File: config.mk
export PLATFORM = ihp-sg13g2
export DESIGN_NAME = model_sequencer
export DESIGN_NICKNAME = d
export VERILOG_FILES = /design/src/rtl/model_sequencer_pkg.sv /design/src/rtl/slot_timer.sv /design/src/rtl/model_sequencer.sv
export SDC_FILE = /design/constraint.sdc
export NUM_CORES = 1
export LEC_CHECK = 0
export BUFFER_PORTS_ARGS = -buffer_cell sg13g2_buf_2
export CAP_MARGIN = 15
export CORE_MARGIN = 20
export CORE_UTILIZATION = 48
export DETAILED_ROUTE_END_ITERATION = 12
export PLACE_DENSITY = 0.79
export SLEW_MARGIN = 20
export SYNTH_ARGS = -nofsm -noshare
export SYNTH_HDL_FRONTEND = slang
export SYNTH_HIERARCHICAL = 1
export SYNTH_SLANG_ARGS = --single-unit
File: constraint.sdc
create_clock -name clk -period 0.85 [get_ports clk]
set_input_delay 0.0425 -clock clk [delete_from_list [all_inputs] [get_ports clk]]
set_output_delay 0.0425 -clock clk [all_outputs]
set_load 0.05 [all_outputs]
File: src/rtl/model_sequencer_pkg.sv
// model_sequencer_pkg: shared state enum, select constant and default timing parameters
package model_sequencer_pkg;
  typedef enum logic [1:0] {IDLE, LEARN, RECOG} state_t;
  localparam logic [3:0] RANDOM_SEL = 4'd11;
  localparam int SLOT_CYC_DEF = 12;
  localparam int FRAME_SLOTS_DEF = 28;
  localparam int N_PAT_DEF = 10;
endpackage

File: src/rtl/slot_timer.sv
// slot_timer: slot/frame timebase; ports clk, rst_n, en in; slot_tick, slot_idx, frame_done out
module slot_timer #(
  parameter int SLOT_CYC = 12,
  parameter int FRAME_SLOTS = 28
) (
  input  logic       clk,
  input  logic       rst_n,
  input  logic       en,
  output logic       slot_tick,
  output logic [4:0] slot_idx,
  output logic       frame_done
);
  localparam int CW = SLOT_CYC > 1 ? $clog2(SLOT_CYC) : 1;
  logic [CW-1:0] cnt, cnt_n;
  logic [4:0] idx_n;
  logic wrap;
  always_comb begin
    wrap = en && cnt == CW'(SLOT_CYC - 1);
    cnt_n = !en ? cnt : wrap ? '0 : cnt + 1'b1;
    idx_n = !wrap ? slot_idx : slot_idx == 5'(FRAME_SLOTS - 1) ? '0 : slot_idx + 1'b1;
  end
  // tick/frame_done are registered from the next count so they line up with the terminal cycle
  always_ff @(posedge clk or negedge rst_n) begin
    if (!rst_n) begin
      cnt <= '0;
      slot_idx <= '0;
      slot_tick <= 1'b0;
      frame_done <= 1'b0;
    end else begin
      cnt <= cnt_n;
      slot_idx <= idx_n;
      slot_tick <= cnt_n == CW'(SLOT_CYC - 1);
      frame_done <= cnt_n == CW'(SLOT_CYC - 1) && idx_n == 5'(FRAME_SLOTS - 1);
    end
  end
endmodule

File: src/rtl/model_sequencer.sv
// model_sequencer: learn/recognition frame sequencer; ports clk, rst_n, learn_start, recog_req, recog_sel in; recog_ack, learn, in_cnt, slot_tick, slot_idx, frame_done, busy, learned, learn_cnt out
module model_sequencer
  import model_sequencer_pkg::*;
#(
  parameter int SLOT_CYC = SLOT_CYC_DEF,
  parameter int FRAME_SLOTS = FRAME_SLOTS_DEF,
  parameter int N_PAT = N_PAT_DEF
) (
  input  logic       clk,
  input  logic       rst_n,
  input  logic       learn_start,
  input  logic       recog_req,
  input  logic [3:0] recog_sel,
  output logic       recog_ack,
  output logic       learn,
  output logic [3:0] in_cnt,
  output logic       slot_tick,
  output logic [4:0] slot_idx,
  output logic       frame_done,
  output logic       busy,
  output logic       learned,
  output logic [3:0] learn_cnt
);
  state_t state, state_n;
  logic pending, accept, last_pat, enter_learn, learn_done;
  assign busy = state != IDLE;
  slot_timer #(.SLOT_CYC(SLOT_CYC), .FRAME_SLOTS(FRAME_SLOTS)) u_timer (
    .clk(clk),
    .rst_n(rst_n),
    .en(busy),
    .slot_tick(slot_tick),
    .slot_idx(slot_idx),
    .frame_done(frame_done)
  );
  always_comb begin
    accept = state == IDLE && learned && !learn_start && recog_req
             && recog_sel >= 4'd1 && recog_sel <= RANDOM_SEL;
    last_pat = learn_cnt == 4'(N_PAT - 1);
    learn_done = state == LEARN && frame_done && last_pat;
    state_n = state == IDLE  ? (learn_start ? LEARN : accept ? RECOG : IDLE) :
              state == LEARN ? (learn_done ? IDLE : LEARN) :
              state == RECOG ? (!frame_done ? RECOG : (pending || learn_start) ? LEARN : IDLE) :
              IDLE;
    enter_learn = state_n == LEARN && state != LEARN;
  end
  always_ff @(posedge clk or negedge rst_n) begin
    if (!rst_n) begin
      state <= IDLE;
      pending <= 1'b0;
      recog_ack <= 1'b0;
      learn <= 1'b0;
      in_cnt <= RANDOM_SEL;
      learn_cnt <= '0;
      learned <= 1'b0;
    end else begin
      state <= state_n;
      // a learn request during RECOG waits for the frame to end
      pending <= state == RECOG && !frame_done && (pending || learn_start);
      recog_ack <= accept;
      learn <= state_n == LEARN && (state != LEARN || frame_done);
      in_cnt <= enter_learn ? RANDOM_SEL : accept ? recog_sel : in_cnt;
      learn_cnt <= enter_learn ? '0 : (state == LEARN && frame_done) ? learn_cnt + 1'b1 : learn_cnt;
      learned <= enter_learn ? 1'b0 : learn_done ? 1'b1 : learned;
    end
  end
endmodule

==> results of run 1 <==
-- metrics by stage --
stage / instances / setup TNS (ns) / hold WS, ns / power [W] / setup WS [ns]
after floorplan: 108 / -0.551 / 0.124 / 0.00259 / -0.105
after global placement: 152 / -0.00584 / 0.195 / 0.00289 / -0.00267
after detailed placement: 152 / -0.227 / 0.192 / 0.00291 / -0.0579
after CTS: 169 / -0.570 / -0.00555 / 0.00337 / -0.0760
after global routing: 174 / -1.64 / 0.0276 / 0.00360 / -0.129
final: 174 / -0.547 / 0.0430 / 0.00345 / -0.0696
-- kinds of logic (layout without fill, tap and decap cells) --
family / Yosys count / after routing / share of synthesized area (%)
AOI/OAI and AO/OA: 13 / 13 / 6.04
xor gates and xnor gates: 7 / 7 / 4.90
buffers and inverters: 13 / 79 / 4.47
DFF: 25 / 25 / 59.1
muxes: 3 / 3 / 2.63
and+or+nand+nor: 47 / 47 / 22.9
-- layout make-up --
| class | count | area [um^2] | share of cell area [%] |
|---|---|---|---|
| clock buffer | 5 | 45.4 | 1.64 |
| clock inverter | 3 | 16.3 | 0.589 |
| inverter | 10 | 54.4 | 1.96 |
| multi-input combinational | 70 | 822 | 29.6 |
| sequential | 25 | 1240 | 44.6 |
| timing repair buffer | 61 | 597 | 21.5 |
-- state kept, by name (all words and copies together) (netlist names) --
signal	count
learn_cnt	4
u_timer/cnt	4
pending	1
state	2
u_timer/frame_done	1
learned	1
u_timer/slot_idx	5
recog_ack	1
learn	1
in_cnt	4
u_timer/slot_tick	1
-- report_power, final --
part | switching, W | internal [W]
combinational | 0.000609 | 0.000474
sequential | 0.000103 | 0.00190
clock | 0.000241 | 0.000129
-- worst max-delay path: stages (launching register included) --
cell      delay, ns
dfrbpq_2       0.21
or2_2          0.10
buf_8          0.08
nand2_2        0.07
buf_1          0.09
nor3_2         0.09
mux2_1         0.17
-- metal layers --
metal,part of all wire [%],global-route usage (%),vias up
Metal4,2.1,0,0
Metal3,44,7.37,18
Metal2,54,12.7,442
Metal5,0,0,-
Metal1,-,-,514
-- worst min-delay path by stage --
stage,slack [ns],startpoint,end,depth (start not counted)
6_report,0.04,learn_start,pending$_DFF_PN0_,3
5_1_grt,0.03,learn_start,pending$_DFF_PN0_,3
4_1_cts,-0.006,recog_sel[3],in_cnt[3]$_DFFE_PN1P_,2
3_5_place_dp,0.19,recog_sel[0],in_cnt[0]$_DFFE_PN1P_,2
3_3_place_gp,0.20,recog_sel[1],in_cnt[1]$_DFFE_PN1P_,2
2_1_floorplan,0.12,recog_sel[0],in_cnt[0]$_DFFE_PN1P_,1
-- what timing repair did --
item                                    CTS  global route
endpoints found under the setup margin   10            25
pin swaps                                 5             5
resized for setup                        10             8
setup buffers                             7             5
endpoints found under the hold margin     3             1
hold buffers                              2             1
-- cell usage in the layout (no fill, tap or decap), types with 3 or more instances in the layout --
cell type and count:
buf_1 21, nor3_1 3, nor2_1 7, inv_1 13, dlygate4sd3_1 3, xnor2_1 6, buf_2 36, nor3_2 6
dfrbpq_2 7, buf_4 3, nand3b_1 7, o21ai_1 6, buf_8 3, nand2b_1 4, mux2_1 3, nand2_1 3
dfrbpq_1 18, a21oi_1 3
==> flow_results.org, run 1 <==
** Outcome
- Outcome :: complete, but fails checks
- The final reports fail on setup timing.

** Global routing
- Entering global routing, the biggest net connects 9 pins.
- The first global-routing pass estimated just under 6000 um of wire.
- After global routing the overflow that remains totals 0.
- The number of antenna violations at the first check in global routing is 0.
- The via count of the first global-routing pass was about 920.
- In the global route stage, overall resource usage came out at 4.85%.

** Finish
- Area growth from synthesis to layout :: 33.8%
- Final design instance area without fill :: 2770 um^2
- The layout has 187 filler cells.
- For this run, the post-layout net count is 181.
- 0 antenna diodes ended up in the layout.
- Share of final-layout standard cells stronger than drive strength 1 :: 37.4%
- Utilization of the core after routing :: a little over two thirds

** Synth
- Cell count after synthesis :: roughly 110
- Count of different cell masters after synthesis :: 26
- The synthesized design devotes to its leading area cell type 59.1% of total area.
- After synthesis the cells add up to 2070 um^2.
- When the netlist entered floorplanning its net count stood at about 120.
- Ranked by total cell area, the synthesized netlist is headed by dfrbpq_1, nand3b_1, xnor2_1.
- Leading cell type by number of instances after synthesis :: dfrbpq_1
- Yosys warning count :: 4
- Area leader, netlist :: dfrbpq_1
- Seq cells post-synth :: 25
- Of the synthesized area, sequential elements account for a little under 60%.
- Commonest cells in the synthesized netlist :: dfrbpq_1, inv_1, nor2_1, nor3_1, nand3b_1
- Among all flip-flop cells after synthesis, the most frequent one is dfrbpq_1.
- Each instance of the synthesized netlist takes up on average 19.2 um^2.

** Detailed routing
- In the routed design, unresolved DRC markers number 0.
- The detail route stage leaves a number of antenna-violating nets equal to 0.
- The routed design uses 1720 um of Metal3 wire.
- The first routing iteration left 63 violations.
- After detailed routing, the number of vias per cell comes to ~5.6.
- Wire segments on Metal4 add up to between 80 and 90 um in the final route.
- Overall routed net length :: 3910 um
- In the final routing, the length of wire on Metal2 measures 2100 um.
- The routed layout has 974 vias.
- Initial DRT Pass Iterations :: 4
- Routed length per instance :: approximately 22 um

** Timing
- Time the worst path needs with I/O delays and setup :: between 0.9 and 1 ns
- The number of max-fanout violations in the final report is 0.
- Unrepaired setup endpoints after global routing :: yes
- Largest clock skew in the final design :: 0.00736 ns
- Final number of hold-violating endpoints :: 0
- Final setup violation count :: 17
- Upper clock frequency limit :: 1090 MHz
- Max Slew Vio Count :: 0
- Relative slew margins :: 91.0%
- Actual transition at the worst max-transition pin :: about 0.22 ns
- Post-route fraction of the period consumed by the critical path :: 108%
- After layout, the worst setup slack is -0.0696 ns.

** Die
- Vertical die dimension :: 106 um
- Total die area :: 11200 um^2
- In this run the count of I/O pins placed on the die edge is 27.
- The total area inside the core boundary comes to ~3900 um^2.
- The floorplan has 16 rows.
- Starting density of the core :: 52.5%
- N_taps :: 0
- From left edge to right edge, the die measures about 110 um.

** Place
- Routability-driven placement finished with a final weighted congestion of 0.473.
- Number of buffers inserted by port buffering :: 26
- Post-detailed-placement half-perimeter wirelength :: 2770 um
- Cell area after placement :: around 2500 um^2

** Worst setup path
- At the worst endpoint, the arrival time is 1.01 ns.
- The worst register-to-register path has a depth of 6.
- In this run the register-to-register setup slack is -0.07 ns.
- Startpoint types :: flip-flop
- Critical Path Source :: state[0]$_DFF_PN0_
- The critical path ends at u_timer/slot_idx[2]$_DFF_PN0_.
- The worst setup path is captured at a flip-flop.
- Beginning of the worst register-to-register path :: state[0]$_DFF_PN0_
- Critical Path RT :: 0.94 ns
- Startpoint-to-endpoint class of the critical path :: flip-flop to flip-flop
- The worst register-to-register path ends at u_timer/slot_idx[2]$_DFF_PN0_.
- Of all nets on the critical path, the largest fanout is 5.

** Clock network
- Later-pin clock latency in the skew report :: about 0.20 ns
- Number of sinks on the clock net :: 25
- TritonCTS Buffers :: 5
- The H-tree was split into 2 levels.
- Maximum buffer depth of the clock tree :: 2
- Clock Root Buffer :: buf_2
- After clock tree synthesis, the clock-pin slew on the worst setup and hold paths is roughly 0.070 ns.
- TritonCTS built the clock tree.

** Power
- Worst IR drop on VDD :: about 8600 uV
- For this design the ratio of total power to cell area is 1250 nW/um^2.
- Leakage component of the power :: 89.5 nW

** Flow run
- Max-cap violations in this run came to 0.

** Hold path
- Worst min path class :: primary input to flip-flop
(Power assumes the default switching activity.)
==> run 2, diff against run 1 <==
- CAP_MARGIN: 15 -> not set
- CELL_PAD_IN_SITES_DETAIL_PLACEMENT: not set -> 1
- CELL_PAD_IN_SITES_GLOBAL_PLACEMENT: not set -> 2
- CORE_UTILIZATION: 48 -> 32
- PLACE_DENSITY: 0.79 -> 0.78
- SLEW_MARGIN: 20 -> 0
==> run 2 against run 1 <==
Net effect:
- the run still ends with setup timing unresolved
- clock power is 34% higher
- flip-flop and latch count stayed put
- utilization is 25 points lower
- first-iteration DRC count is 43% lower
- die area is 30% higher
- routed wire length is 11% higher
- sequential share of layout area is 0.60 points higher
- via count is 3.0% lower
- clock skew is 0.0044 ns lower
- critical path depth is 1 lower
- critical endpoint unchanged
- highest routed layer unchanged
==> flow_results.org, run 2 (same netlist as run 1, synthesis figures left out) <==
** Outcome
- The run finished, with violations left.
- The checks that failed: setup timing.

** Finish
- The post-layout utilization of the core is 45.2% (-25 points).
- Largest register FFs :: 5 (unchanged)
- Most common library cell in the layout ignoring fill and taps :: buf_2
- Ant. Diodes :: 0 (unchanged)
- Share of final-layout standard cells stronger than drive strength 1 :: 34.1% (-3.3 points)
- The number of nets at the end of the flow was 180 (-0.55%).
- The sequential standard cell area is 1240 um^2 (+0.15%).
- Compared with the post-synthesis result, the final layout area differs by 32.2%.
- In the layout the commonest cells are buf_2, buf_1, dfrbpq_1, inv_1.
- Non-filler instance count after layout :: 173 (-0.57%)
- Most flop-heavy register :: u_timer/slot_idx
- Area occupied by multi-input gates :: 809 um^2 (-1.5%)
- The count of fill cells added during filler insertion is 420 (+120%).

** Detailed routing
- Total Metal3 wirelength after detailed routing :: 1880 um (+9.0%)
- DRT Metal2 WL :: 2440 um (+16%)
- Routed length per instance :: 25.2 um (+12%)
- The number of DRC markers in iteration 0 came to 36 (-43%).
- The number of design rule violations left after detail routing is 0 (unchanged).
- Metal4 WL :: 32 um (-62%)
- The number of vias in the routed layout was 945 (-3.0%).
- Initial DRT Pass Iterations :: 4 (unchanged)
- The final wirelength was 4350 um (+11%).
- The remaining number of nets flagged by the antenna check after routing was 0 (unchanged).
- The highest layer touched by signal routing is Metal4.
- Vias per inst :: 5.46 (-2.4%)

** Die
- The total I/O pin count is 27 (unchanged).
- Total die area :: 14500 um^2 (+30%)
- The die width was 120 um (+14%).
- The vertical die dimension was 120 um (+14%).
- The standard-cell row count came to 20 (+4).
- The tap cell count is 0 (unchanged).
- The starting density of the core is 34.2% (-18 points).
- Floorplan Core Area :: 6060 um^2 (+53%)

** Power
- Switching share of power :: 27.5% (-0.053 points)
- The clock network power share was 14.0% (+3.3 points).
- Part of the power in combinational logic :: 29.6% (-1.7 points)
- Sequential fraction of design power :: 56.5% (-1.4 points)
- The static power due to leakage is 207 nW (+130%).
- Switch Pwr :: 0.000977 W (+2.6%)
- Worst IR drop on VDD :: 13500 uV (+58%)
- Internal power summed over all cells :: 0.00257 W (+2.9%)
- The power density relative to cell area came to 1300 nW/um^2 (+4.0%).

** Worst setup path
- In this run the critical register-to-register path is captured at u_timer/slot_idx[2]$_DFF_PN0_.
- Capturing element of the worst setup path :: u_timer/slot_idx[2]$_DFF_PN0_
- The length in cells of the worst reg-to-reg path was 5 (-1).
- Traced cell by cell, the critical path runs through or2_2, nand2_2, buf_1, nor3_2, mux2_1.
- The largest fanout on the critical path was 5 (unchanged).
- For this design, the slowest cell found on the critical path is dfrbpq_2.
- The logic depth of the worst setup path including buffers was 5 (-1).
- The worst setup path is of the flip-flop to flip-flop kind.
- The worst setup path is captured at a flip-flop.
- Beginning of the worst register-to-register path :: state[1]$_DFF_PN0_
- Critical Path RT :: 0.93 ns (about the same)
- Delay of the slowest cell on the worst path :: 0.21 ns (about the same)
- In this run the worst setup path begins at state[1]$_DFF_PN0_.
- Sum of buffers and inverters on the critical path :: 1 (-1)
- The data arrival time at the worst-slack endpoint is 0.99 ns (-0.02 ns).
- Among cell families on the critical path, the largest total delay comes from simple AND/OR/NAND/NOR gates.
- STA classifies the critical path startpoint as a flip-flop.
- Slack of the worst reg-to-reg path :: -0.05 ns (+0.02 ns)

** Clock network
- The clock slew at the register clock pins of the worst setup and hold paths was 0.05 ns (-0.02 ns).
- Maximum buffer depth of the clock tree :: 2 (unchanged)
- The number of clock buffers inserted by TritonCTS is 5 (unchanged).
- Later-pin clock latency in the skew report :: 0.19 ns (about the same)
- Clock Root Buffer :: buf_4
- Number of H-tree levels :: 2 (unchanged)
- CTS tree :: built
- Number of sinks on the clock net :: 25 (unchanged)

** Global routing
- Tot GR Track Use :: 4.03% (-0.82 points)
- The via count of the first global-routing pass was 1026 (+12%).
- First-pass GRT wire length :: 6440 um (+11%)
- The number of antenna violations at the first check in global routing is 0 (unchanged).
- The pin count of the biggest net entering global routing is 9 (unchanged).
- Total congestion overflow :: 0 (unchanged)

** Place
- Instance count after placement with tap cells included :: 153 (+0.66%)
- Post-detailed-placement half-perimeter wirelength :: 3110 um (+12%)
- Placer congestion estimate :: 0.491 (+3.8%)
- Number of buffers inserted by port buffering :: 26 (unchanged)
- The setup slack after placement came to -0.0463 ns (+0.0116 ns).

** Timing
- Max-fanout violation count :: 0 (unchanged)
- The worst setup slack after layout was -0.0521 ns (+0.0175 ns).
- The post-route worst hold slack came to 0.0530 ns (+0.0100 ns).
- Final setup violation count :: 8 (-9)
- Post-route fraction of the period consumed by the critical path :: 106% (-2.1 points)
- The post-route setup TNS is -0.169 ns (+0.378 ns).
- Setup repair after global routing could not meet its margin everywhere.
- Time the worst path needs with I/O delays and setup :: 0.902 ns (-0.0175 ns)
- The number of pins exceeding their max-slew limit in the final report is 0 (unchanged).
- The count of endpoints failing hold in the final timing report is 0 (unchanged).
- The transition at the pin with the smallest max-transition slack is 0.218 ns (-0.00689 ns).
- The final worst clock skew was 0.00299 ns (-0.00437 ns).
- The worst slew margin relative to its limit is 91.3% (+0.27 points).
- Upper clock frequency limit :: 1110 MHz (+1.9%)

** Hold path
- Worst min path class :: primary input to asynchronous set/reset pin

** Flow run
- The reported max-cap violation count is 0 (unchanged).
[run 2: how the worst min path moves through the flow]
stage	to
after CTS	u_timer/slot_idx[1]$_DFF_PN0_
after floorplan	in_cnt[0]$_DFFE_PN1P_
final	u_timer/slot_idx[1]$_DFF_PN0_
after detailed placement	in_cnt[3]$_DFFE_PN1P_
after global routing	u_timer/slot_idx[1]$_DFF_PN0_
after global placement	in_cnt[0]$_DFFE_PN1P_
[run 2: through the flow]
stage	instance area, um^2	total power [W]
6_report	2740	0.00355
5_1_grt	2740	0.00372
4_1_cts	2660	0.00348
3_5_place_dp	2470	0.00293
3_3_place_gp	2470	0.00290
2_1_floorplan	2090	0.00259
[run 2: timing repair]
action	in CTS	in global routing
gates resized for setup	4	8
hold buffers	3	0
pin swaps	4	4
endpoints found under the setup margin	10	15
hold endpoints to repair	3	0
setup buffers	3	7
[run 2: area by class of cell]
type                    instances  area share, %
inverters                      10           1.99
clock inverters                 3          0.596
flip-flops and latches         25           45.2
repair buffers                 60           20.0
multi-input cells              70           29.5
clock buffers                   5           2.65
[run 2: power groups by stage]
stage          Clock (W)  Combinational [W]  Sequential, W
4_1_cts         0.000518           0.000961        0.00200
6_report        0.000495            0.00105        0.00200
3_3_place_gp           0           0.000885        0.00202
5_1_grt         0.000559            0.00114        0.00202
3_5_place_dp           0           0.000904        0.00203
2_1_floorplan          0           0.000391        0.00220
[run 2: per-layer routing]
| layer | vias to the layer above | track usage [%] |
|---|---|---|
| Metal1 | 512 | - |
| Metal2 | 425 | 10.3 |
| Metal3 | 8 | 6.33 |
| Metal4 | 0 | 0 |
| Metal5 | - | 0 |
[run 2: worst reg2reg max path, stage delays in order, from the launching register on]
cell and delay (ns):
dfrbpq_2 0.21, or2_2 0.12, nand2_2 0.09, buf_1 0.10, nor3_2 0.10, mux2_1 0.18
==> run 3, diff against run 2 <==
- CORE_MARGIN: 20 -> not set
- SKIP_CTS_REPAIR_TIMING: not set -> 1
==> run 3 against run 2 <==
Net effect:
- the flow still finishes with violations (setup timing)
- combinational power fell by 8%
- power fell by 2.6%
- utilization fell by 0.57 points
- clock-buffer cell count did not move
- flip-flop and latch count did not move
- fmax fell by 1.4%
- first-iteration DRC count fell by 22%
- clock skew fell by 0.00064 ns
==> flow_results.org, run 3 (same netlist as run 1, synthesis figures left out) <==
** Outcome
- Outcome :: complete, but fails checks
- Violations in the final reports :: setup timing

** Power
- Worst IR drop on VDD :: 8040 uV (-41%)
- The static power due to leakage is 208 nW (+0.67%).
- Power Dens Cells :: 1280 nW/um^2 (-1.4%)

** Timing
- Time the worst path needs with I/O delays and setup :: 0.915 ns (+0.0127 ns)
- The number of setup violations in the final report came to 8 (unchanged).
- Post-route fraction of the period consumed by the critical path :: 108% (+1.5 points)
- Fin worst setup slack :: -0.0648 ns (-0.0127 ns)
- The number of max-fanout violations in the final report was 0 (unchanged).
- The final worst clock skew came to 0.00235 ns (-0.000636 ns).
- The worst slew margin relative to its limit is 93.9% (+2.5 points).
- Upper clock frequency limit :: 1090 MHz (-1.4%)
- Setup repair after global routing could not meet its margin everywhere.
- Actual transition at the worst max-transition pin :: 0.154 ns (-0.0637 ns)
- Max Slew Vio Count :: 0 (unchanged)
- The count of endpoints failing hold in the final timing report came to 0 (unchanged).

** Hold path
- WHS Endpoint :: in_cnt[1]$_DFFE_PN1P_
- Worst min path class :: primary input to flip-flop
- The worst hold path begins at recog_sel[1].
- The worst hold path passes through 2 cells.

** Detailed routing
- The number of DRC markers in iteration 0 is 28 (-22%).
- Count of vias placed by the detailed router :: 935 (-1.1%)
- Total Metal3 wirelength after detailed routing :: 1730 um (-8.1%)
- Routed length per instance :: 23.2 um (-8.0%)
- The Metal2 layer wirelength in the final routing was 2210 um (-9.6%).
- Initial DRT Pass Iterations :: 4 (unchanged)
- Final ANT Viol Nets :: 0 (unchanged)
- The final wirelength is 3960 um (-9.1%).
- Metal4 WL :: 26 um (-19%)
- Vias per inst :: 5.47 (about the same)
- DRC viols :: 0 (unchanged)

** Die
- Floorplan Core Area :: 6060 um^2 (unchanged)
- The vertical die dimension was 115 um (-4.2%).
- The starting density of the core was 34.2% (unchanged).
- The area enclosed by the die boundary is 13300 um^2 (-8.1%).
- The die width came to 115 um (-4.2%).
- N_taps :: 0 (unchanged)
- The total I/O pin count was 27 (unchanged).
- Row Count :: 20 (unchanged)

** Worst setup path
- Startpoint types :: flip-flop
- In this run the critical register-to-register path is launched from state[0]$_DFF_PN0_.
- The data arrival time at the worst-slack endpoint was 0.99 ns (about the same).
- Startpoint-to-endpoint class of the critical path :: flip-flop to flip-flop
- STA classifies the critical path endpoint as a flip-flop.
- The endpoint identified for the worst register-to-register timing path is in_cnt[2]$_DFFE_PN0P_.
- The largest fanout on the critical path was 8 (+3).
- Slack of the worst reg-to-reg path :: -0.06 ns (about the same)
- The data required time of the critical path was 0.93 ns (about the same).
- The length in cells of the worst reg-to-reg path was 4 (-1).

** Clock network
- Register clock-pin slew on the reported worst setup and hold paths :: 0.05 ns (about the same)
- Later-pin clock latency in the skew report :: 0.19 ns (about the same)
- The total number of clock tree sinks came to 25 (unchanged).
- The deepest level of the CTS H-tree came to 2 (unchanged).
- The deepest clock path buffer count is 2 (unchanged).
- TritonCTS Buffers :: 5 (unchanged)
- TritonCTS built the clock tree.
- The tree is rooted in a buf_4.

** Finish
- Utilization of the core after routing :: 44.6% (-0.57 points)
- Largest register FFs :: 5 (unchanged)
- In the layout the commonest cells are buf_2, buf_1, dfrbpq_1, inv_1, nor2_1.
- The number of antenna diodes came to 0 (unchanged).
- Relative to the synthesized area, the layout overhead comes to 30.6%.
- Most flop-heavy register :: u_timer/slot_idx
- Final design instance area without fill :: 2710 um^2 (-1.3%)
- Number of nets at the end of the flow :: 178 (-1.1%)
- Most common library cell in the layout ignoring fill and taps :: buf_2
- Share of final-layout standard cells stronger than drive strength 1 :: 33.9% (-0.19 points)

** Flow run
- The reported max-cap violation count was 0 (unchanged).

** Global routing
- Number of antenna violations at the first check in global routing :: 0 (unchanged)
- Total congestion overflow :: 0 (unchanged)
- The wire length of the first global-routing pass was 6360 um (-1.1%).
- The pin count of the biggest net entering global routing was 9 (unchanged).
- Via count of the first global-routing pass :: 1001 (-2.4%)
- Tot GR Track Use :: 4.25% (+0.22 points)

** Place
- Number of buffers inserted by port buffering :: 26 (unchanged)
- Cell area after placement :: 2490 um^2 (+0.73%)
- Placer congestion estimate :: 0.498 (+1.5%)
- Post-detailed-placement half-perimeter wirelength :: 3070 um (-1.4%)
## run 3: changes by cell type in the layout (fill, tap and decap cells not counted), sizes merged
cell and change:
buf -1, dlygate4sd3 -1
## run 3: where the power goes
group | total (W) | switching (W) | internal, W
Clock | 0.000491 | 0.000263 | 0.000228
Combinational | 0.000964 | 0.000579 | 0.000386
Sequential | 0.00200 | 0.0000921 | 0.00191
## run 3: cell type report
class	count	area, um^2
Clock buffer	5	72.6
Clock inverter	3	16.3
Fill cell	426	3350
Inverter	10	54.4
Multi-Input combinational cell	70	797
Sequential cell	25	1240
Timing Repair Buffer	58	528
## run 3: through the flow
| stage | TNS (ns) | power, W | cells | hold WS [ns] | setup slack, ns |
|---|---|---|---|---|---|
| after floorplan | -0.551 | 0.00259 | 108 | 0.124 | -0.105 |
| final | -0.215 | 0.00346 | 171 | 0.00193 | -0.0648 |
| after CTS | -0.281 | 0.00343 | 163 | -0.00334 | -0.0515 |
| after global routing | -1.17 | 0.00363 | 171 | 0.00158 | -0.0997 |
| after global placement | -0.0191 | 0.00290 | 155 | 0.200 | -0.0191 |
| after detailed placement | -0.103 | 0.00293 | 155 | 0.205 | -0.0281 |
## run 3: per-layer routing
layer | track usage (%) | vias to the layer above | part of all wire (%)
Metal4 | 0 | 0 | 0.66
Metal1 | - | 506 | -
Metal5 | 0 | - | 0
Metal3 | 6.52 | 6 | 44
Metal2 | 11.1 | 423 | 56
## run 3: worst max-delay path by stage
stage	from	end	slack [ns]	cells past startpoint
after floorplan	state[0]$_DFF_PN0_	u_timer/slot_idx[4]$_DFF_PN0_	-0.11	4
after global placement	state[1]$_DFF_PN0_	learn_cnt[3]$_DFFE_PN0P_	-0.02	6
after detailed placement	state[0]$_DFF_PN0_	in_cnt[2]$_DFFE_PN0P_	-0.03	4
after CTS	state[1]$_DFF_PN0_	u_timer/slot_idx[1]$_DFF_PN0_	-0.05	5
after global routing	state[0]$_DFF_PN0_	in_cnt[2]$_DFFE_PN0P_	-0.1	4
final	state[0]$_DFF_PN0_	in_cnt[2]$_DFFE_PN0P_	-0.06	4
## run 3: worst max-delay path: stages (launching register included)
cell	delay (ns)
dfrbpq_2	0.20
or2_2	0.16
or4_1	0.21
buf_8	0.11
mux2_1	0.13
